$ cat config.mk
export PLATFORM = ihp-sg13g2
export DESIGN_NAME = rx_deframer
export DESIGN_NICKNAME = d
export VERILOG_FILES = /design/src/rtl/rx_deframer.sv
export SDC_FILE = /design/constraint.sdc
export NUM_CORES = 1
export LEC_CHECK = 0
export BUFFER_PORTS_ARGS = -buffer_cell sg13g2_buf_2
export CORE_UTILIZATION = 25
export CTS_CLUSTER_DIAMETER = 30
export CTS_CLUSTER_SIZE = 6
export DETAILED_ROUTE_END_ITERATION = 12
export PLACE_DENSITY = 0.47
export SLEW_MARGIN = 20
export SYNTH_ARGS = -nofsm -noshare
export SYNTH_HDL_FRONTEND = slang
export SYNTH_SLANG_ARGS = --single-unit
$ cat constraint.sdc
create_clock -name netclk -period 3.65 [get_ports netclk]
set_input_delay 0.1825 -clock netclk [delete_from_list [all_inputs] [get_ports netclk]]
set_output_delay 0.1825 -clock netclk [all_outputs]
set_load 0.05 [all_outputs]
$ cat src/rtl/rx_deframer.sv
// HDLC receive deframer: flag hunt, zero destuffing, LSB-first byte assembly, FCS strip.
// Define RX_DEFRAMER_CRC_CHECK_EN to compile the CRC-16/CCITT FCS check.
module rx_deframer #(
  parameter int MIN_BYTES = 3
) (
  input  logic       netclk,
  input  logic       reset,
  input  logic       rxdata,
  output logic [7:0] data_out,
  output logic       data_valid,
  output logic       frame_end,
  output logic       frame_good,
  output logic       frame_error,
  output logic       abort
);
  typedef enum logic [1:0] {HUNT, SYNC, FRAME} state_t;

  state_t          state, state_b;
  logic [7:0]      w, nw, sh, sh_b;
  logic [3:0]      fill, nfill;
  logic [2:0]      ones, dcnt, bitcnt, bitcnt_b;
  logic [15:0]     bytecnt, bytecnt_b;
  logic [1:0][7:0] hb;
  logic [1:0]      hcnt;
  logic            flag, abort_hit, b, bit_v, take, byte_done;
  logic            aligned, long_enough, crc_ok;
`ifdef RX_DEFRAMER_CRC_CHECK_EN
  logic [15:0]     crc, crc_b;
  logic            fb;
`endif

  // *_b values are the state after this edge's destuffed bit, so a flag that
  // completes on the same edge as the last FCS bit sees the whole frame.
  always_comb begin
    nw          = {rxdata, w[7:1]};
    nfill       = (fill == 4'd8) ? 4'd8 : fill + 4'd1;
    flag        = (nfill == 4'd8) && (nw == 8'h7E);
    abort_hit   = rxdata && (ones == 3'd6);
    b           = w[0];
    bit_v       = (fill == 4'd8) && (state != HUNT) && !abort_hit;
    take        = bit_v && !(!b && (dcnt == 3'd5));
    sh_b        = take ? {b, sh[7:1]} : sh;
    bitcnt_b    = take ? bitcnt + 3'd1 : bitcnt;
    byte_done   = take && (bitcnt == 3'd7);
    bytecnt_b   = (byte_done && (bytecnt != 16'hFFFF)) ? bytecnt + 16'd1 : bytecnt;
    state_b     = (state == SYNC && take) ? FRAME : state;
    aligned     = (bitcnt_b == 3'd0);
    long_enough = (bytecnt_b >= 16'(MIN_BYTES));
`ifdef RX_DEFRAMER_CRC_CHECK_EN
    fb          = b ^ crc[15];
    crc_b       = take ? ({crc[14:0], 1'b0} ^ ({16{fb}} & 16'h1021)) : crc;
    crc_ok      = (crc_b == 16'h1D0F);
`else
    crc_ok      = 1'b1;
`endif
  end

  always_ff @(posedge netclk) begin
    if (reset) begin
      state       <= HUNT;
      w           <= '0;
      fill        <= '0;
      ones        <= '0;
      dcnt        <= '0;
      sh          <= '0;
      bitcnt      <= '0;
      bytecnt     <= '0;
      hb          <= '0;
      hcnt        <= '0;
      data_out    <= '0;
      data_valid  <= 1'b0;
      frame_end   <= 1'b0;
      frame_good  <= 1'b0;
      frame_error <= 1'b0;
      abort       <= 1'b0;
`ifdef RX_DEFRAMER_CRC_CHECK_EN
      crc         <= 16'hFFFF;
`endif
    end else begin
      data_valid  <= 1'b0;
      frame_end   <= 1'b0;
      frame_good  <= 1'b0;
      frame_error <= 1'b0;
      abort       <= 1'b0;
      w           <= nw;
      fill        <= nfill;
      ones        <= rxdata ? ((ones == 3'd7) ? 3'd7 : ones + 3'd1) : 3'd0;
      if (bit_v) dcnt <= b ? ((dcnt == 3'd7) ? 3'd7 : dcnt + 3'd1) : 3'd0;
      if (take) begin
        sh      <= sh_b;
        bitcnt  <= bitcnt_b;
        bytecnt <= bytecnt_b;
        state   <= state_b;
`ifdef RX_DEFRAMER_CRC_CHECK_EN
        crc     <= crc_b;
`endif
      end
      // two-byte holdback keeps the FCS from ever reaching data_out
      if (byte_done) begin
        if (hcnt == 2'd2) begin
          data_out   <= hb[0];
          data_valid <= 1'b1;
          hb[0]      <= hb[1];
          hb[1]      <= sh_b;
        end else begin
          hb[hcnt[0]] <= sh_b;
          hcnt        <= hcnt + 2'd1;
        end
      end
      if (abort_hit) begin
        fill  <= '0;
        hcnt  <= '0;
        dcnt  <= '0;
        state <= HUNT;
        abort <= (state == FRAME);
      end else if (flag) begin
        fill    <= '0;
        hcnt    <= '0;
        dcnt    <= '0;
        bitcnt  <= '0;
        bytecnt <= '0;
        state   <= SYNC;
`ifdef RX_DEFRAMER_CRC_CHECK_EN
        crc     <= 16'hFFFF;
`endif
        if (state_b == FRAME) begin
          frame_end   <= 1'b1;
          frame_good  <= aligned && long_enough && crc_ok;
          frame_error <= !(aligned && long_enough && crc_ok);
        end
      end
    end
  end
endmodule

==> impl_metrics.json, run 1 <==
{
  "worstReg2RegStart": "fill[2]",
  "synth_cell_types": 33,
  "finClkSkew_ns": 0.01351,
  "status": "finished with violations",
  "syn-cell-area_um2": 6655,
  "syn_inst": 371,
  "tritoncts": "done",
  "grt_pass1_vias": 2701,
  "relSlewSlack": 0.8721,
  "drt_pass1_iterations": 4,
  "track_usage": 0.03557,
  "maxCapViolations": 0,
  "switchingPower_uw": 298.0,
  "grt_setup_unrepaired": "no",
  "routedWlPerCell_um": 19.50,
  "gr-total-overflow": 0,
  "drive_gt1_frac": 0.08230,
  "antenna_found_initial": 0,
  "path_buf_inv": 2,
  "nets": 489,
  "cp.required_ns": 3.82,
  "setup_ws_ns": 1.858,
  "seq_power_share": 0.549,
  "worst_slew_pin_slew_ns": 0.3207,
  "tap_cells": 0,
  "port_buffers": 15,
  "n_fill_cell": 1730,
  "startpoint_type": "register",
  "ir_worst_vdd_v": 0.001754,
  "numCtsBuffers": 17,
  "clkTransAtPathRegs_ns": 0.03,
  "post-route-min-period_ns": 1.792,
  "hpwl_mm": 6.986,
  "hold_path_class": "in -> reg",
  "slowest_stage": "nand3_1",
  "r2r_cells": 8,
  "tns_ns": 0,
  "pre_cts_ws_ns": 1.818,
  "wl_metal3_mm": 4.463,
  "whs_path_depth": 3,
  "leakage_uw": 1.137,
  "insertion_delay_ns": 0.30,
  "areaGrowthSynthToFinish_pct": 21.97,
  "vias": 2540,
  "p_int_uw": 1826,
  "holdPathEnd": "ones[0]",
  "combPwrFrac": 0.012,
  "critPathCaptureType": "register",
  "setup_viol": 0,
  "die_w_um": 198.2,
  "antenna_left": 0,
  "yosys_register_bits": 78,
  "cpLargestDelayFamily": "simple AND/OR/NAND/NOR gates",
  "max_stage_delay_ns": 0.32,
  "critPathArrivalTime_ns": 1.96,
  "drv_fanout": 1,
  "initial_core_util": 0.2576,
  "finalHoldViolCount": 0,
  "rrSetupSlack_ns": 1.86,
  "htreeDepth": 4,
  "synth-main-ff-cell": "dfrbpq_1",
  "swShare": 0.1402,
  "whs_ns": 0.09116,
  "avgSynthCellArea_um2": 17.94,
  "fin_util": 0.3142,
  "path_cells": "nand2b_2 -> nor4_2 -> nand3_1 -> nor2_2 -> buf_1 -> buf_1 -> nand3_1 -> a21oi_1",
  "gp_congestion": 0.4487,
  "grt_first_pass_wirelength_mm": 15.78,
  "cts_num_sinks": 78,
  "critPathKind": "reg -> reg",
  "slew_violations": 0,
  "grt_max_degree": 17,
  "antenna_cells": 0,
  "synth-warning-count": 1,
  "holdBufCountCts": 0,
  "dieHeight_um": 198.2,
  "drt_iter0_drc": 75,
  "coreArea_um2": 25830,
  "postCtsSetupRepairBufs": 0,
  "cts-resized-gates": 0,
  "fmax_ghz": 0.5579,
  "avgViaCountPerCell": 5.226,
  "seq_area_frac_synth": 0.5742,
  "violations": "fanout limit",
  "root_buffer": "buf_8",
  "ios": 16,
  "die_area_um2": 39270,
  "route.detailed.drc": 0,
  "p_per_area_nw_per_um2": 261.8,
  "min_from": "rxdata",
  "clockPowerShare": 0.439,
  "wirelength_mm": 9.478,
  "crit_fanout": 8,
  "metal4_length_um": 17,
  "wl_metal2_mm": 4.997,
  "timing.rr.end": "data_out[5]",
  "rows": 42,
  "clock_path_buffers": 2,
  "finalCritPeriodShare": 0.4911
}
[area by class of cell]
type,instances,area [um2],share of cell area
timing repair buffer,35,281.2,0.03464
multi-input combinational,267,2640,0.3252
clock buffer,17,749.3,0.09231
tie,78,566.1,0.06974
clock inverter,2,10.89,0.001341
inverter,9,48.99,0.006035
sequential,78,3821,0.4707
[through the flow]
step                      power [uW]  instances  area [um2]
after CTS                       2149        486        8118
after floorplan                 1196        448        7214
after detailed placement        1202        467        7357
final                           2125        486        8118
after global placement          1202        467        7357
after global routing            2188        486        8118
[routing by layer]
layer,GRT usage,share of wire,vias to the layer above
Metal2,0.08336,0.53,1062
Metal1,-,-,1472
Metal3,0.06098,0.47,6
Metal5,0,0,-
Metal4,0,0.0018,0
[logic make-up after synthesis]
kind of cell,Yosys count,synth area share
AND/OR/NAND/NOR,186,0.2448
flip-flops,78,0.5742
AO/OA/AOI/OAI,43,0.06078
buffers and inverters,25,0.02808
XOR/XNOR,23,0.05016
multiplexers,15,0.04089
other,1,0.001091
[worst max path at each step]
stage / start / slack (ns) / cells after the start / end
final: fill[2] / 1.86 / 8 / data_out[5]
after floorplan: fill[2] / 2.28 / 8 / bytecnt[10]
after global placement: fill[2] / 1.89 / 8 / data_out[3]
after CTS: fill[2] / 1.84 / 8 / data_out[5]
after detailed placement: fill[2] / 1.82 / 8 / data_out[3]
after global routing: fill[2] / 1.64 / 8 / data_out[5]
[Yosys cell counts (2+ instances only)]
master | number | area [um2]
buf_1 | 10 | 72.58
nand2b_1 | 4 | 36.29
nand4_1 | 9 | 97.98
nand3_1 | 20 | 181.4
nand2_1 | 23 | 166.9
mux2_1 | 15 | 272.2
xor2_1 | 12 | 174.2
dfrbpq_1 | 78 | 3821
inv_1 | 9 | 48.99
nor4_2 | 2 | 43.55
a21oi_1 | 28 | 254.0
nor2_1 | 67 | 486.3
nor4_1 | 4 | 43.55
and2_1 | 10 | 90.72
o21ai_1 | 10 | 90.72
nor2_2 | 2 | 21.77
nor2b_1 | 16 | 145.2
buf_4 | 2 | 29.03
and3_1 | 6 | 76.20
nor3_1 | 13 | 117.9
xnor2_1 | 11 | 159.7
buf_2 | 4 | 36.29
or2_1 | 2 | 18.14
a22oi_1 | 3 | 32.55
nand3b_1 | 3 | 38.10
[worst reg2reg max path, stage by stage (launching register included)]
cell	delay (ns)
dfrbpq_1	0.19
nand2b_2	0.13
nor4_2	0.28
nand3_1	0.32
nor2_2	0.25
buf_1	0.16
buf_1	0.16
nand3_1	0.12
a21oi_1	0.08
[power groups by stage]
stage	Clock [uW]	Sequential [uW]	Combinational, uW
CTS	957	1170	24.6
finish	933	1170	24.6
global placement	0	1180	24.4
global route	992	1170	29.4
detailed placement	0	1180	24.4
floorplan	0	1180	18.7
[cells in the final DEF (no fill, tap or decap), drive strengths merged, types with 9 or more instances in the layout]
cell type / instances
nor2: 69
nor3: 13
nand4: 9
and2: 10
xor2: 12
nand3: 20
nand2: 24
buf: 52
inv: 11
a21oi: 28
o21ai: 10
tiehi: 78
dfrbpq: 78
nor2b: 16
xnor2: 11
mux2: 15
[registers in the layout, summed over array words and instances (netlist names), 2 cells and up]
register,count
bitcnt,3
data_out,8
dcnt,3
state,2
fill,4
bytecnt,16
hb,16
hcnt,2
ones,3
w,8
sh,8
(Power assumes the default switching activity.)
==> run 2: changes to the inputs <==
--- a/config.mk
+++ b/config.mk
@@ -10,7 +10,7 @@
 export CTS_CLUSTER_DIAMETER = 30
 export CTS_CLUSTER_SIZE = 6
 export DETAILED_ROUTE_END_ITERATION = 12
-export PLACE_DENSITY = 0.47
+export PLACE_DENSITY = 0.48
 export SLEW_MARGIN = 20
 export SYNTH_ARGS = -nofsm -noshare
 export SYNTH_HDL_FRONTEND = slang
==> constraint.sdc (replaced) <==
create_clock -name netclk -period 1.45 [get_ports netclk]
set_input_delay 0.0725 -clock netclk [delete_from_list [all_inputs] [get_ports netclk]]
set_output_delay 0.0725 -clock netclk [all_outputs]
set_load 0.05 [all_outputs]
==> run 2 against run 1 <==
Against the previous run: the run still ends with fanout limit unresolved; via count is 9.0% higher; largest power group unchanged; clock power grew to 2.5 times the previous value; worst hold slack better by 0.18 ns; sequential cell count stayed put; cell count is 8.8% higher; register-to-register slack worse by 1.8 ns; combinational power grew to 3.0 times the previous value.
==> impl_metrics.json, run 2 (same netlist as run 1, synthesis figures left out) <==
{
  "tap_cells": 0,
  "finClkSkew_ns": 0.01076,
  "grt_setup_unrepaired": "yes",
  "tritoncts": "done",
  "routedWlPerCell_um": 18.85,
  "violations": "fanout limit",
  "crit_fanout": 6,
  "ios": 16,
  "drive_gt1_frac": 0.1078,
  "path_cells": "nand2b_2 -> nor4_2 -> buf_2 -> buf_1 -> nand4_1 -> buf_4 -> o21ai_1 -> a22oi_1 -> a22oi_1 -> and2_1",
  "wirelength_mm": 9.970,
  "slew_violations": 0,
  "antenna_found_initial": 0,
  "gr-total-overflow": 0,
  "switchingPower_uw": 741.0,
  "insertion_delay_ns": 0.30,
  "fmax_ghz": 0.7216,
  "die_area_um2": 39270,
  "tns_ns": 0,
  "cts_num_sinks": 78,
  "reg.largest.list": "bytecnt (16), hb (16)",
  "htreeDepth": 4,
  "numCtsBuffers": 17,
  "root_buffer": "buf_8",
  "slowest_stage": "dfrbpq_1",
  "cp.required_ns": 1.63,
  "dp.cells": 493,
  "drv_fanout": 1,
  "fin_util": 0.3317,
  "cp_common_cell": "a22oi_1",
  "combPwrFrac": 0.014,
  "seq_power_share": 0.549,
  "p_int_uw": 4603,
  "avgViaCountPerCell": 5.233,
  "antenna_left": 0,
  "leakage_uw": 1.115,
  "critPathKind": "reg -> reg",
  "hpwl_mm": 7.555,
  "critPathCaptureType": "register",
  "coreArea_um2": 25830,
  "dieHeight_um": 198.2,
  "layout_common_cells": "dfrbpq_1, tiehi, nor2_1, buf_1, a21oi_1",
  "grt_pass1_vias": 2857,
  "critPathArrivalTime_ns": 1.57,
  "areaGrowthSynthToFinish_pct": 28.76,
  "route.detailed.drc": 0,
  "finalHoldViolCount": 0,
  "antenna_cells": 0,
  "ir_worst_vdd_v": 0.006956,
  "worst_slew_pin_slew_ns": 0.2421,
  "clock_path_buffers": 2,
  "grt_first_pass_wirelength_mm": 16.37,
  "grt_max_degree": 17,
  "nets": 532,
  "swShare": 0.1386,
  "maxCapViolations": 0,
  "clockPowerShare": 0.437,
  "hold_path_class": "reg -> reg",
  "clkTransAtPathRegs_ns": 0.03,
  "max_stage_delay_ns": 0.17,
  "p_per_area_nw_per_um2": 623.7,
  "n_fill_cell": 1700,
  "relSlewSlack": 0.9034,
  "port_buffers": 15,
  "startpoint_type": "register",
  "status": "finished with violations",
  "gp_congestion": 0.4523,
  "initial_core_util": 0.2576,
  "rows": 42,
  "post-route-min-period_ns": 1.386,
  "setup_viol": 0,
  "drt_pass1_iterations": 4,
  "finalCritPeriodShare": 0.9558,
  "track_usage": 0.03673,
  "vias": 2768,
  "instances_no_fill": 529,
  "die_w_um": 198.2,
  "drt_iter0_drc": 114,
  "rrSetupSlack_ns": 0.06
}
==> run 2: timing repair <==
item                                    CTS  global route
hold endpoints to repair                  5             0
setup buffers                             4            11
gates resized for setup                   0            10
gates cloned                              0             0
pin swaps                                 3            17
endpoints found under the setup margin   11            38
hold buffers                              2             0
==> run 2: worst paths after layout <==
kind | cells after the start | startpoint | end
hold / removal | 1 | w[7] | w[6]
setup reg to reg | 10 | fill[2] | frame_good
setup / recovery | 10 | fill[2] | frame_good
hold reg to reg | 1 | w[7] | w[6]
==> run 2: power groups by stage <==
stage                     sequential (uW)  combinational [uW]  clock (uW)
after detailed placement             2960                68.5           0
after global placement               2960                68.5           0
after global routing                 2930                87.5        2480
after floorplan                      2960                47.1           0
final                                2930                73.8        2340
after CTS                            2930                71.9        2400
==> run 2: worst max-delay path, delay by kind of cell (launching register included) <==
kind,cells,cell delay (ns)
simple gates,4,0.44
compound gates,3,0.34
buf+inv,3,0.32
flops,1,0.17
==> run 2: metrics by stage <==
stage / hold slack (ns) / setup WS (ns) / cell area (um2) / total power, uW
floorplan: 0.1780 / 0.08021 / 7214 / 3010
global placement: 0.2591 / -0.04984 / 7582 / 3029
detailed placement: 0.2674 / -0.06463 / 7582 / 3029
CTS: 0.2770 / 0.01096 / 8413 / 5405
global route: 0.2876 / -0.04604 / 8569 / 5500
finish: 0.2728 / 0.06411 / 8569 / 5345
==> run 2: area by class of cell <==
class                   instances  area, um2  area share
clock buffers                  17      749.3     0.08744
clock inverters                 2      10.89    0.001270
inverters                       9      48.99    0.005717
multi-input cells             267       2653      0.3095
flip-flops and latches         78       3821      0.4459
tie cells                      78      566.1     0.06606
repair buffers                 78      720.3     0.08406
==> run 2: metal layers <==
layer / vias to the layer above / track usage / wire [um]
Metal2: 1198 / 0.08675 / 5204
Metal5: - / 0 / 0
Metal3: 18 / 0.06248 / 4699
Metal1: 1552 / - / -
Metal4: 0 / 0 / 65
==> run 3: changes to the inputs <==
--- a/config.mk
+++ b/config.mk
@@ -10,7 +10,7 @@
 export CTS_CLUSTER_DIAMETER = 30
 export CTS_CLUSTER_SIZE = 6
 export DETAILED_ROUTE_END_ITERATION = 12
-export PLACE_DENSITY = 0.48
+export PLACE_DENSITY = 0.52
 export SLEW_MARGIN = 20
 export SYNTH_ARGS = -nofsm -noshare
 export SYNTH_HDL_FRONTEND = slang
==> run 3 against run 2 <==
Against the previous run: die area did not move; the flow still finishes with violations (fanout limit); cell count fell by 0.95%; clock skew fell by 0.0027 ns; highest routed layer unchanged.
==> impl_metrics.json, run 3 (same netlist as run 1, synthesis figures left out) <==
{
  "status": "finished with violations",
  "violations": "fanout limit",
  "grt_max_degree": 17,
  "reg.largest.list": "bytecnt (16), hb (16)",
  "fin_util": 0.3308,
  "startpoint": "fill[2]",
  "gp_congestion": 0.4487,
  "p_per_area_nw_per_um2": 626.6,
  "rrSetupSlack_ns": 0.09,
  "antenna_found_initial": 0,
  "die_w_um": 198.2,
  "whs_ns": 0.2711,
  "cp.required_ns": 1.63,
  "root_buffer": "buf_8",
  "grt_setup_unrepaired": "yes",
  "worst_slew_pin_slew_ns": 0.2550,
  "maxCapViolations": 0,
  "worstReg2RegStart": "fill[2]",
  "layout_common_cells": "tiehi, dfrbpq_1, nor2_1, buf_1, a21oi_1",
  "finClkSkew_ns": 0.008067,
  "drive_gt1_frac": 0.1126,
  "antenna_left": 0,
  "hpwl_mm": 7.347,
  "setup_viol": 0,
  "instances_no_fill": 524,
  "die_area_um2": 39270,
  "rows": 42,
  "port_buffers": 15,
  "timing.rr.end": "hb[0]",
  "ios": 16,
  "nets": 527,
  "vias": 2724,
  "coreArea_um2": 25830,
  "wl_metal3_mm": 4.527,
  "cp-endpoint": "hb[0]",
  "cts_num_sinks": 78,
  "drt_pass1_iterations": 4,
  "clkTransAtPathRegs_ns": 0.03,
  "post-route-min-period_ns": 1.364,
  "drt_iter0_drc": 74,
  "crit_fanout": 7,
  "leakage_uw": 1.116,
  "avgViaCountPerCell": 5.198,
  "grt_first_pass_wirelength_mm": 16.42,
  "critPathArrivalTime_ns": 1.54,
  "finalHoldViolCount": 0,
  "relSlewSlack": 0.8983,
  "dp.cells": 493,
  "routedWlPerCell_um": 18.75,
  "tap_cells": 0,
  "clock_path_buffers": 2,
  "route.detailed.drc": 0,
  "wl_metal2_mm": 5.144,
  "gr-total-overflow": 0,
  "metal4_length_um": 155,
  "r2r_cells": 9,
  "htreeDepth": 4,
  "areaGrowthSynthToFinish_pct": 28.41,
  "ir_worst_vdd_v": 0.01095,
  "tritoncts": "done",
  "slew_violations": 0,
  "highest_layer": "Metal4",
  "track_usage": 0.03599,
  "antenna_cells": 0,
  "hold_path_class": "reg -> reg",
  "dieHeight_um": 198.2,
  "critPathCaptureType": "register",
  "setup_ws_ns": 0.08557,
  "numCtsBuffers": 17,
  "grt_pass1_vias": 2898,
  "wirelength_mm": 9.827,
  "initial_core_util": 0.2576,
  "drv_fanout": 1,
  "finalCritPeriodShare": 0.9410,
  "startpoint_type": "register",
  "final_common_cell": "tiehi",
  "pre_cts_ws_ns": 0.03359,
  "insertion_delay_ns": 0.29,
  "critPathKind": "reg -> reg",
  "fmax_ghz": 0.7329
}
[run 3: power by group]
part / internal, uW / switching, uW / total, uW
clock network: 1650 / 690 / 2340
logic: 22.5 / 54.3 / 76.8
registers: 2930 / 5.26 / 2940
total: 4600 / 750 / 5360
[run 3: layout make-up]
type,instances,area (um2)
inverter,9,48.99
clock inverter,2,10.89
clock buffer,17,749.3
multi-input combinational,267,2662
sequential,78,3825
tie,78,566.1
timing repair buffer,73,684.0
fill,1696,17290
[run 3: worst min path at each step]
stage / start / cells past startpoint / end
after floorplan: rxdata / 2 / ones[0]
after global placement: w[4] / 1 / w[3]
after detailed placement: w[4] / 1 / w[3]
after CTS: w[4] / 1 / w[3]
after global routing: w[4] / 1 / w[3]
final: w[4] / 1 / w[3]
[run 3: critical path, stage by stage, from the launching register on]
cell      delay (ns)
dfrbpq_1        0.17
nand2b_2        0.11
nor4_2          0.17
buf_2           0.14
and3_1          0.14
buf_8           0.09
mux2_1          0.19
mux2_1          0.13
a21oi_1         0.08
nor2_1          0.03
[run 3: layer usage]
metal   track usage  vias to the layer above
Metal1            -                     1541
Metal2      0.08370                     1148
Metal3      0.06221                       35
Metal4            0                        0
Metal5            0                        -
[run 3: metrics by stage]
step / area, um2 / total power, uW / setup TNS [ns]
after floorplan: 7214 / 3010 / 0
after global placement: 7622 / 3031 / 0
after detailed placement: 7622 / 3032 / 0
after CTS: 8415 / 5410 / 0
after global routing: 8546 / 5495 / -0.07351
final: 8546 / 5355 / 0
[run 3: repair_timing]
action,in CTS,in global routing
setup buffers,0,10
resized for setup,0,12
hold buffers,2,0
hold endpoints to repair,6,0
setup endpoints to repair,0,45
